### config.mk
export PLATFORM = asap7
export DESIGN_NAME = wb_arbiter_2_flat
export DESIGN_NICKNAME = d
export VERILOG_FILES = /design/src/rtl/wb_arbiter_2_if.sv /design/src/rtl/wb_arbiter_2.sv /design/src/flat_wrapper.sv
export SDC_FILE = /design/constraint.sdc
export NUM_CORES = 1
export LEC_CHECK = 0
export BUFFER_PORTS_ARGS = -buffer_cell BUFx4_ASAP7_75t_R
export CAP_MARGIN = 15
export CORE_MARGIN = 1
export CORE_UTILIZATION = 25
export CORNER = BC
export CTS_BUF_LIST = BUFx8_ASAP7_75t_R
export DETAILED_ROUTE_END_ITERATION = 10
export GPL_ROUTABILITY_DRIVEN = 0
export PLACE_DENSITY_LB_ADDON = 0.08
export SLEW_MARGIN = 15
export SYNTH_ARGS = -nofsm -noshare
export SYNTH_HDL_FRONTEND = slang
export SYNTH_SLANG_ARGS = --single-unit
### constraint.sdc
# times in ps, capacitances in fF
create_clock -name clk -period 230 [get_ports clk]
set_input_delay 34.5 -clock clk [delete_from_list [all_inputs] [get_ports clk]]
set_output_delay 34.5 -clock clk [all_outputs]
set_load 1 [all_outputs]
### src/rtl/wb_arbiter_2_if.sv
// Wishbone bus bundle shared by the arbiter's master-side and slave-side ports.
// The master modport drives the request; the slave modport drives the response.
interface wb_arbiter_2_if #(
  parameter int unsigned DATA_WIDTH   = 32,
  parameter int unsigned ADDR_WIDTH   = 32,
  parameter int unsigned SELECT_WIDTH = DATA_WIDTH / 8
);
  logic [ADDR_WIDTH-1:0]   adr;
  logic [DATA_WIDTH-1:0]   dat_w;
  logic [DATA_WIDTH-1:0]   dat_r;
  logic                    we;
  logic [SELECT_WIDTH-1:0] sel;
  logic                    stb;
  logic                    cyc;
  logic                    ack;
  logic                    err;
  logic                    rty;

  modport master (
    output adr, dat_w, we, sel, stb, cyc,
    input  dat_r, ack, err, rty
  );

  modport slave (
    input  adr, dat_w, we, sel, stb, cyc,
    output dat_r, ack, err, rty
  );
endinterface

### src/rtl/wb_arbiter_2.sv
// Two-master to one-slave Wishbone arbiter: m0 = data port, m1 = instruction fetch.
// Grant is held for a master's whole cyc; hung transfers are ended with a timeout err.
module wb_arbiter_2 #(
  parameter int unsigned DATA_WIDTH   = 32,
  parameter int unsigned ADDR_WIDTH   = 32,
  parameter int unsigned SELECT_WIDTH = DATA_WIDTH / 8,
  parameter int unsigned ROUND_ROBIN  = 1,
  parameter int unsigned TIMEOUT      = 255
) (
  input  logic           clk,
  input  logic           rst,
  wb_arbiter_2_if.slave  m0,
  wb_arbiter_2_if.slave  m1,
  wb_arbiter_2_if.master s,
  output logic [1:0]     grant_o
);

  localparam logic [1:0] StIdle = 2'd0;
  localparam logic [1:0] StG0   = 2'd1;
  localparam logic [1:0] StG1   = 2'd2;

  localparam int unsigned CntW = (TIMEOUT > 0) ? $clog2(TIMEOUT + 1) : 1;
  localparam logic [CntW-1:0] CntLast = (TIMEOUT > 0) ? CntW'(TIMEOUT - 1) : '0;

  logic [1:0]      state_q, state_d;
  logic            last_q, last_d;
  logic [CntW-1:0] wait_cnt_q, wait_cnt_d;
  logic            to_err_q, to_err_d;

  logic req0, req1, g0, g1, resp;
  logic [ADDR_WIDTH-1:0]   adr_mux;
  logic [DATA_WIDTH-1:0]   dat_mux;
  logic [SELECT_WIDTH-1:0] sel_mux;
  logic we_mux, cyc_mux, stb_mux, s_stb_int;

  assign req0 = m0.cyc & m0.stb;
  assign req1 = m1.cyc & m1.stb;
  assign g0   = (state_q == StG0);
  assign g1   = (state_q == StG1);
  assign resp = s.ack | s.err | s.rty;

  // last_q records the most recently granted master (0 = m0, 1 = m1).
  always_comb begin
    state_d = state_q;
    last_d  = last_q;
    case (state_q)
      StIdle: begin
        if (req0 && req1) begin
          if ((ROUND_ROBIN != 0) && !last_q) begin
            state_d = StG1;
            last_d  = 1'b1;
          end else begin
            state_d = StG0;
            last_d  = 1'b0;
          end
        end else if (req0) begin
          state_d = StG0;
          last_d  = 1'b0;
        end else if (req1) begin
          state_d = StG1;
          last_d  = 1'b1;
        end
      end
      StG0:    if (!m0.cyc) state_d = StIdle;
      StG1:    if (!m1.cyc) state_d = StIdle;
      default: state_d = StIdle;
    endcase
  end

  always_comb begin
    adr_mux = '0;
    dat_mux = '0;
    sel_mux = '0;
    we_mux  = 1'b0;
    cyc_mux = 1'b0;
    stb_mux = 1'b0;
    if (g0) begin
      adr_mux = m0.adr;
      dat_mux = m0.dat_w;
      sel_mux = m0.sel;
      we_mux  = m0.we;
      cyc_mux = m0.cyc;
      stb_mux = m0.stb;
    end else if (g1) begin
      adr_mux = m1.adr;
      dat_mux = m1.dat_w;
      sel_mux = m1.sel;
      we_mux  = m1.we;
      cyc_mux = m1.cyc;
      stb_mux = m1.stb;
    end
  end

  assign s_stb_int = stb_mux & ~to_err_q;

  // The timeout cycle itself drops stb, so the count naturally restarts on the next beat.
  always_comb begin
    wait_cnt_d = '0;
    to_err_d   = 1'b0;
    if ((TIMEOUT != 0) && (state_q != StIdle) && s_stb_int && !resp) begin
      if (wait_cnt_q == CntLast) begin
        to_err_d = 1'b1;
      end else begin
        wait_cnt_d = wait_cnt_q + 1'b1;
      end
    end
  end

  always_ff @(posedge clk or negedge rst) begin
    if (!rst) begin
      state_q    <= StIdle;
      last_q     <= 1'b1;
      wait_cnt_q <= '0;
      to_err_q   <= 1'b0;
    end else begin
      state_q    <= state_d;
      last_q     <= last_d;
      wait_cnt_q <= wait_cnt_d;
      to_err_q   <= to_err_d;
    end
  end

  assign s.adr   = adr_mux;
  assign s.dat_w = dat_mux;
  assign s.sel   = sel_mux;
  assign s.we    = we_mux;
  assign s.cyc   = cyc_mux & ~to_err_q;
  assign s.stb   = s_stb_int;

  // Responses depend only on slave inputs and local state, never on the other master.
  assign m0.ack   = s.ack & g0;
  assign m0.rty   = s.rty & g0;
  assign m0.err   = (s.err | to_err_q) & g0;
  assign m0.dat_r = g0 ? s.dat_r : '0;

  assign m1.ack   = s.ack & g1;
  assign m1.rty   = s.rty & g1;
  assign m1.err   = (s.err | to_err_q) & g1;
  assign m1.dat_r = g1 ? s.dat_r : '0;

  assign grant_o = {g1, g0};

endmodule

### src/flat_wrapper.sv
// flat-port wrapper written by rule: the top's interface ports become plain ports
module wb_arbiter_2_flat 
#(
  parameter int unsigned DATA_WIDTH   = 32,
  parameter int unsigned ADDR_WIDTH   = 32,
  parameter int unsigned SELECT_WIDTH = DATA_WIDTH / 8,
  parameter int unsigned ROUND_ROBIN  = 1,
  parameter int unsigned TIMEOUT      = 255
)
  (clk, rst, grant_o, m0_adr, m0_dat_w, m0_we, m0_sel, m0_stb, m0_cyc, m0_dat_r, m0_ack, m0_err, m0_rty, m1_adr, m1_dat_w, m1_we, m1_sel, m1_stb, m1_cyc, m1_dat_r, m1_ack, m1_err, m1_rty, s_adr, s_dat_w, s_we, s_sel, s_stb, s_cyc, s_dat_r, s_ack, s_err, s_rty);
  wb_arbiter_2_if #(.DATA_WIDTH(DATA_WIDTH), .ADDR_WIDTH(ADDR_WIDTH), .SELECT_WIDTH(SELECT_WIDTH)) m0_i ();
  wb_arbiter_2_if #(.DATA_WIDTH(DATA_WIDTH), .ADDR_WIDTH(ADDR_WIDTH), .SELECT_WIDTH(SELECT_WIDTH)) m1_i ();
  wb_arbiter_2_if #(.DATA_WIDTH(DATA_WIDTH), .ADDR_WIDTH(ADDR_WIDTH), .SELECT_WIDTH(SELECT_WIDTH)) s_i ();
  input  logic clk;
  input  logic rst;
  output logic [1:0] grant_o;
  input wire logic [$bits(m0_i.adr)-1:0] m0_adr;
  input wire logic [$bits(m0_i.dat_w)-1:0] m0_dat_w;
  input wire logic [$bits(m0_i.we)-1:0] m0_we;
  input wire logic [$bits(m0_i.sel)-1:0] m0_sel;
  input wire logic [$bits(m0_i.stb)-1:0] m0_stb;
  input wire logic [$bits(m0_i.cyc)-1:0] m0_cyc;
  output wire logic [$bits(m0_i.dat_r)-1:0] m0_dat_r;
  output wire logic [$bits(m0_i.ack)-1:0] m0_ack;
  output wire logic [$bits(m0_i.err)-1:0] m0_err;
  output wire logic [$bits(m0_i.rty)-1:0] m0_rty;
  input wire logic [$bits(m1_i.adr)-1:0] m1_adr;
  input wire logic [$bits(m1_i.dat_w)-1:0] m1_dat_w;
  input wire logic [$bits(m1_i.we)-1:0] m1_we;
  input wire logic [$bits(m1_i.sel)-1:0] m1_sel;
  input wire logic [$bits(m1_i.stb)-1:0] m1_stb;
  input wire logic [$bits(m1_i.cyc)-1:0] m1_cyc;
  output wire logic [$bits(m1_i.dat_r)-1:0] m1_dat_r;
  output wire logic [$bits(m1_i.ack)-1:0] m1_ack;
  output wire logic [$bits(m1_i.err)-1:0] m1_err;
  output wire logic [$bits(m1_i.rty)-1:0] m1_rty;
  output wire logic [$bits(s_i.adr)-1:0] s_adr;
  output wire logic [$bits(s_i.dat_w)-1:0] s_dat_w;
  output wire logic [$bits(s_i.we)-1:0] s_we;
  output wire logic [$bits(s_i.sel)-1:0] s_sel;
  output wire logic [$bits(s_i.stb)-1:0] s_stb;
  output wire logic [$bits(s_i.cyc)-1:0] s_cyc;
  input wire logic [$bits(s_i.dat_r)-1:0] s_dat_r;
  input wire logic [$bits(s_i.ack)-1:0] s_ack;
  input wire logic [$bits(s_i.err)-1:0] s_err;
  input wire logic [$bits(s_i.rty)-1:0] s_rty;
  assign m0_i.adr = m0_adr;
  assign m0_i.dat_w = m0_dat_w;
  assign m0_i.we = m0_we;
  assign m0_i.sel = m0_sel;
  assign m0_i.stb = m0_stb;
  assign m0_i.cyc = m0_cyc;
  assign m0_dat_r = m0_i.dat_r;
  assign m0_ack = m0_i.ack;
  assign m0_err = m0_i.err;
  assign m0_rty = m0_i.rty;
  assign m1_i.adr = m1_adr;
  assign m1_i.dat_w = m1_dat_w;
  assign m1_i.we = m1_we;
  assign m1_i.sel = m1_sel;
  assign m1_i.stb = m1_stb;
  assign m1_i.cyc = m1_cyc;
  assign m1_dat_r = m1_i.dat_r;
  assign m1_ack = m1_i.ack;
  assign m1_err = m1_i.err;
  assign m1_rty = m1_i.rty;
  assign s_adr = s_i.adr;
  assign s_dat_w = s_i.dat_w;
  assign s_we = s_i.we;
  assign s_sel = s_i.sel;
  assign s_stb = s_i.stb;
  assign s_cyc = s_i.cyc;
  assign s_i.dat_r = s_dat_r;
  assign s_i.ack = s_ack;
  assign s_i.err = s_err;
  assign s_i.rty = s_rty;
  wb_arbiter_2 #(.DATA_WIDTH(DATA_WIDTH), .ADDR_WIDTH(ADDR_WIDTH), .SELECT_WIDTH(SELECT_WIDTH), .ROUND_ROBIN(ROUND_ROBIN), .TIMEOUT(TIMEOUT)) u_core (.clk(clk), .rst(rst), .m0(m0_i), .m1(m1_i), .s(s_i), .grant_o(grant_o));
endmodule
==> results.toml, run 1 <==
[outcome]
status = "finished, final reports clean"

[global_routing]
grt_pass1_vias = 3896
grt_usage = 0.117
global_route.overflow_total = 0
grt_pass1_wl_mm = 2.24
grt_max_degree = 65

[clock_tree]
cts_inserted_buffers = 3
clkLatencyLatePin_ps = 32
htreeDepth = 1
clkTransAtPathRegs_ps = 9
cts_tree = "built"
cts_sinks = 12
cts_buffer_depth = 2
cts_root_buf = "BUFx8"

[layout]
n_antenna_cell = 0
fin_cells = 629
fillers = 601
finish.utilization = 0.588
layout-drive-gt1-share = 0.640
nNetsFinal = 733
area_delta_synth_final_pct = 131

[floorplanning]
num_rows = 38
die_h_um = 12.4
start_util = 0.255
dieArea_um2 = 153
die_x_um = 12.4
core-area_um2 = 106
ios = 322

[setup_path]
crit_type = "reg -> out"
endpoint_kind = "output port"
crit_chain = "INVx2, AND2x2, BUFx12f, AO22x1, BUFx4"
cp_top_family = "flip-flops"
path_max_fanout = 64
rr_endpoint = "u_core.wait_cnt_q[5]"
reg2reg_depth = 5
max_stage_delay_ps = 49
reg2reg_from = "u_core.state_q[1]"
start_kind = "register"
crit_path_top_delay_cell = "DFFASRHQNx1"
worstPathRequired_ps = 196
worstPathArrival_ps = 193
regToRegSetupSlack_ps = 34
crit_buf_inv = 3

[synth]
ys_seq_elements = 12
yosysUniqueCellTypes = 23
synth_warnings = 1
synthCells = 235
yosysSeqAreaShare = 0.169
synth_area_um2 = 27.0
syn_area_per_cell_um2 = 0.115

[route]
num_vias = 4167
initialDrtViolationCount = 96
drc = 0
post_drt_wl_per_cell_um = 2.53
totalWireLength_mm = 1.59
via_per_inst = 6.62
drt_pre_antenna_iters = 2
ant_nets = 0

[timing]
worst_pin_slew_ps = 67.3
tns_ps = 0
max_slew_margin = 0.790
grt_setup_unrepaired = "false"
fin_skew_ps = 0.925
post-route-period-util = 0.988
timing.final.crit_period_ps = 227
finalMaxSlewViolations = 0
holdWs_ps = 3.52
setup_violations = 0
finalHoldViolations = 0
fmax_mhz = 4400

[pwr]
p_total_uw = 706
p_leak_nw = 40.7
vdd_ir_drop_max_mv = 4.00
power_density_mw_per_mm2 = 11300

[placement]
post-place-cells = 623
io_buffer_count = 321
hpwl_mm = 1.36

[job]
maxCapViolCount = 0

[worst_hold_path]
min_path_type = "in -> async"
-- layer usage --
layer  track usage  wire (um)
M2           0.212        464
M3           0.221        678
M4          0.0855        277
M5          0.0604        174
M6               0          0
M7               0          0
-- cell usage in the layout (no fill, tap or decap) --
master,netlist,final
BUFx4,0,321
AND3x1,75,75
AO22x1,70,70
DFFASRHQNx1,12,12
TIEHIx1,1,12
BUFx3,0,9
INVx1,8,8
OR3x1,7,7
OA21x2,4,4
BUFx8,0,4
AND2x2,3,3
XOR2x2,3,3
OAI21x1,3,3
BUFx6f,1,3
INVx2,2,2
AOI21x1,2,2
OR4x1,2,2
NAND2x1,2,2
AND4x2,2,2
AND4x1,2,2
AO32x1,2,2
OR5x1,1,1
OR4x2,1,1
AND3x2,1,1
NOR2x1,1,1
BUFx12f,0,1
-- worst max-delay path by stage --
| stage | from | endpoint | slack (ps) | cells after the start |
|---|---|---|---|---|
| final | u_core.state_q[1] | s_dat_w[23] | 3 | 5 |
| after global routing | u_core.state_q[1] | s_adr[20] | 1 | 5 |
| after CTS | u_core.state_q[1] | s_sel[3] | 0.3 | 5 |
| after detailed placement | u_core.state_q[1] | s_dat_w[17] | 36 | 5 |
| after global placement | u_core.state_q[1] | s_dat_w[17] | 38 | 5 |
| after floorplan | u_core.wait_cnt_q[1] | u_core.wait_cnt_q[6] | 51 | 4 |
-- area by class of cell --
class	instances	area [um^2]	share of cell area
sequential	12	4.55	0.0731
inverter	10	0.467	0.00749
clock buffer	4	0.700	0.0112
tie	12	0.525	0.00843
multi-input combinational	181	19.6	0.314
timing repair buffer	334	34.2	0.550
tap	76	2.22	0.0356
-- cells in the mapped netlist, drive strengths merged --
master,instances,area [um^2]
OR5,1,0.117
OAI21,3,0.350
XOR2,3,0.481
OA21,4,0.408
INV,10,0.467
OR3,7,0.612
AOI21,2,0.233
DFFASRHQN,12,4.55
AO22,70,9.19
AND2,3,0.262
NOR2,1,0.0875
AND4,4,0.437
NAND2,2,0.175
AO32,2,0.233
OR4,3,0.321
TIEHI,1,0.0437
BUF,31,2.33
AND3,76,6.66
-- state kept, by name, indices dropped and copies added (netlist names) --
name / flops
u_core.wait_cnt_q: 8
u_core.last_q: 1
u_core.to_err_q: 1
u_core.state_q: 2
-- kinds of logic (layout without fill, tap and decap cells) --
| group | count (synthesis) | count (layout) | synth area share |
|---|---|---|---|
| compound gates | 81 | 81 | 0.386 |
| other cells | 1 | 12 | 0.00162 |
| buf+inv | 41 | 348 | 0.104 |
| flops | 12 | 12 | 0.169 |
| xor+xnor | 3 | 3 | 0.0178 |
| simple gates | 97 | 97 | 0.322 |
-- power by group --
part | internal [mW] | total [mW] | switching [mW]
Clock | 0.0782 | 0.106 | 0.0280
Combinational | 0.350 | 0.540 | 0.190
Sequential | 0.0555 | 0.0597 | 0.00413
-- per-stage QoR --
stage / setup slack (ps) / area, um^2
2_1_floorplan: 50.6 / 27.4
3_3_place_gp: 38.4 / 61.3
3_5_place_dp: 35.7 / 61.3
4_1_cts: 0.349 / 62.0
5_1_grt: 0.951 / 62.3
6_report: 2.68 / 62.3
-- timing repair --
item | in CTS | in global routing
hold buffers | 0 | 0
endpoints found under the hold margin | 0 | 0
endpoints found under the setup margin | 0 | 63
gates resized for setup | 0 | 2
setup buffers | 0 | 2
Note: power is estimated with default switching activity, not from simulation.
==> run 2: changes to the inputs <==
--- a/config.mk
+++ b/config.mk
@@ -13,7 +13,7 @@
 export CTS_BUF_LIST = BUFx8_ASAP7_75t_R
 export DETAILED_ROUTE_END_ITERATION = 10
 export GPL_ROUTABILITY_DRIVEN = 0
-export PLACE_DENSITY_LB_ADDON = 0.08
+export PLACE_DENSITY = 0.69
 export SLEW_MARGIN = 15
 export SYNTH_ARGS = -nofsm -noshare
 export SYNTH_HDL_FRONTEND = slang
==> constraint.sdc (replaced) <==
# times in ps, capacitances in fF
create_clock -name clk -period 195 [get_ports clk]
set_input_delay 29.25 -clock clk [delete_from_list [all_inputs] [get_ports clk]]
set_output_delay 29.25 -clock clk [all_outputs]
set_load 1 [all_outputs]
==> run 2 against run 1 <==
- the run now ends with setup timing unresolved
- worst hold slack better by 6.3 ps
- non-clock buffer count is 25 higher
- largest cell class unchanged
- critical path depth unchanged
- sequential share of layout area shrank 0.62 points
- register-to-register slack got worse by 30 ps
- highest routed layer unchanged
- core utilization increased by 5.5 points
- total power rose by 32%
- sequential cell count unchanged
==> results.toml, run 2 (same netlist as run 1, synthesis figures left out) <==
[outcome]
status = "complete, but fails checks"
violations = "setup timing"

[pwr]
power_frac_comb = 0.816
p_int_uw = 637
p_total_uw = 935
power_density_mw_per_mm2 = 13700
p_leak_nw = 48.6
pwr-share-seq = 0.076
power_switching_uw = 298
vdd_ir_drop_max_mv = 4.50
switching_share = 0.318
p_clk_frac = 0.109

[layout]
reg_top3 = "u_core.wait_cnt_q: 8 flops, u_core.state_q: 2 flops"
final_cell_mix = "BUFx4 (252), AND3x1 (75), AO22x1 (50), BUFx4f (47), BUFx6f (35)"
n_antenna_cell = 0
largest_reg_flops = 8
seq_area_um2 = 4.55
layout-drive-gt1-share = 0.689
fillers = 589
mostFrequentLayoutCell = "BUFx4"
area_delta_synth_final_pct = 153
finish.utilization = 0.643
multi_input_area_um2 = 20.1
nNetsFinal = 759
top_register = "u_core.wait_cnt_q"

[setup_path]
endpoint_kind = "output port"
crit_type = "reg -> out"
crit_start = "u_core.state_q[0]"
crit_buf_inv = 3
path_max_fanout = 41
max_stage_delay_ps = 48
worstPathArrival_ps = 181
start_kind = "register"
cp_top_family = "buffers and inverters"
crit_chain = "INVx2, AND2x4, BUFx12f, AO22x1, BUFx4"
reg2reg_from = "u_core.state_q[1]"
crit_path_top_delay_cell = "DFFASRHQNx1"
worstPathRequired_ps = 166

[clock_tree]
cts_sinks = 12
clkLatencyLatePin_ps = 32
cts_root_buf = "BUFx8"
htreeDepth = 1
cts_tree = "built"
clkTransAtPathRegs_ps = 9
cts_buffer_depth = 2
cts_inserted_buffers = 3

[timing]
worst_pin_slew_ps = 54.5
timing.final.crit_period_ps = 210
fmax_mhz = 4760
finalHoldViolations = 0
final.setup.worst_slack_ps = -15.1
holdWs_ps = 9.85
max_slew_margin = 0.830
post-route-period-util = 1.08
setup_violations = 82
tns_ps = -719
grt_setup_unrepaired = "true"
finalMaxSlewViolations = 0
fin_skew_ps = 1.01

[placement]
hpwl_mm = 1.37
pre_cts_slack_ps = 8.85
io_buffer_count = 321

[route]
num_vias = 4399
drc = 0
totalWireLength_mm = 1.67
ant_nets = 0
post_drt_wl_per_cell_um = 2.55
initialDrtViolationCount = 137
via_per_inst = 6.73
drt_pre_antenna_iters = 3

[floorplanning]
die_h_um = 12.4
ios = 322
dieArea_um2 = 153
start_util = 0.255
core-area_um2 = 106
die_x_um = 12.4
num_rows = 38

[global_routing]
grt_usage = 0.118
global_route.overflow_total = 0
grt_max_degree = 42
grt_pass1_vias = 4011
grt_pass1_wl_mm = 2.28

[worst_hold_path]
min_path_type = "in -> async"

[job]
maxCapViolCount = 0
[run 2: cell count changes in the layout (fill, tap and decap cells not counted), sizes merged]
cell   before  now
AOI21       2    3
BUF       338  362
[run 2: per-stage QoR]
stage                     cell area [um^2]  instances
final                                 68.1        654
after CTS                             65.0        643
after global placement                62.0        630
after detailed placement              62.0        630
after floorplan                       27.4        246
after global routing                  68.1        654
[run 2: timing repair]
item                                    CTS  global route
resized for setup                        68            81
hold endpoints to repair                 11             0
gates cloned                              2             5
endpoints found under the setup margin  103           139
pin swaps                                 4            30
hold buffers                              1             0
setup buffers                             7             7
[run 2: area by class of cell]
class                           count  share of cell area
Tap cell                           76              0.0326
Timing Repair Buffer              359               0.583
Inverter                           10             0.00685
Multi-Input combinational cell    182               0.295
Sequential cell                    12              0.0668
Clock buffer                        3             0.00771
Tie cell                           12             0.00771
[run 2: per-layer routing]
layer,GRT usage,routed length [um],up-vias
M1,-,-,1594
M2,0.252,548,2161
M3,0.219,716,453
M4,0.0550,231,191
M5,0.0547,168,0
M6,0,0,0
M7,0,0,-
[run 2: path summary, 6_finish.rpt]
| check | endpoint | depth (start not counted) | slack, ps |
|---|---|---|---|
| setup / recovery | s_dat_w[28] | 5 | -15 |
| hold / removal | u_core.wait_cnt_q[4] | 2 | 10 |
| setup reg to reg | u_core.wait_cnt_q[3] | 6 | 4 |
| hold reg to reg | u_core.wait_cnt_q[5] | 2 | 53 |
| max in group asynchronous | u_core.last_q | 2 | 164 |
| min in group clk | u_core.state_q[1] | 2 | 14 |
[run 2: worst register-to-register path: stages (launching register included)]
cell and delay (ps):
DFFASRHQNx1 49, BUFx3 22, BUFx6f 15, OR3x1 26, BUFx3 17, AOI21x1 18, AND4x2 31
[run 2: power by group through the flow]
| stage | Sequential, mW | Combinational [mW] | Clock [mW] |
|---|---|---|---|
| floorplan | 0.0714 | 0.251 | 0 |
| finish | 0.0707 | 0.762 | 0.102 |
| global route | 0.0709 | 0.788 | 0.107 |
| CTS | 0.0705 | 0.703 | 0.102 |
| detailed placement | 0.0717 | 0.642 | 0 |
| global placement | 0.0713 | 0.640 | 0 |
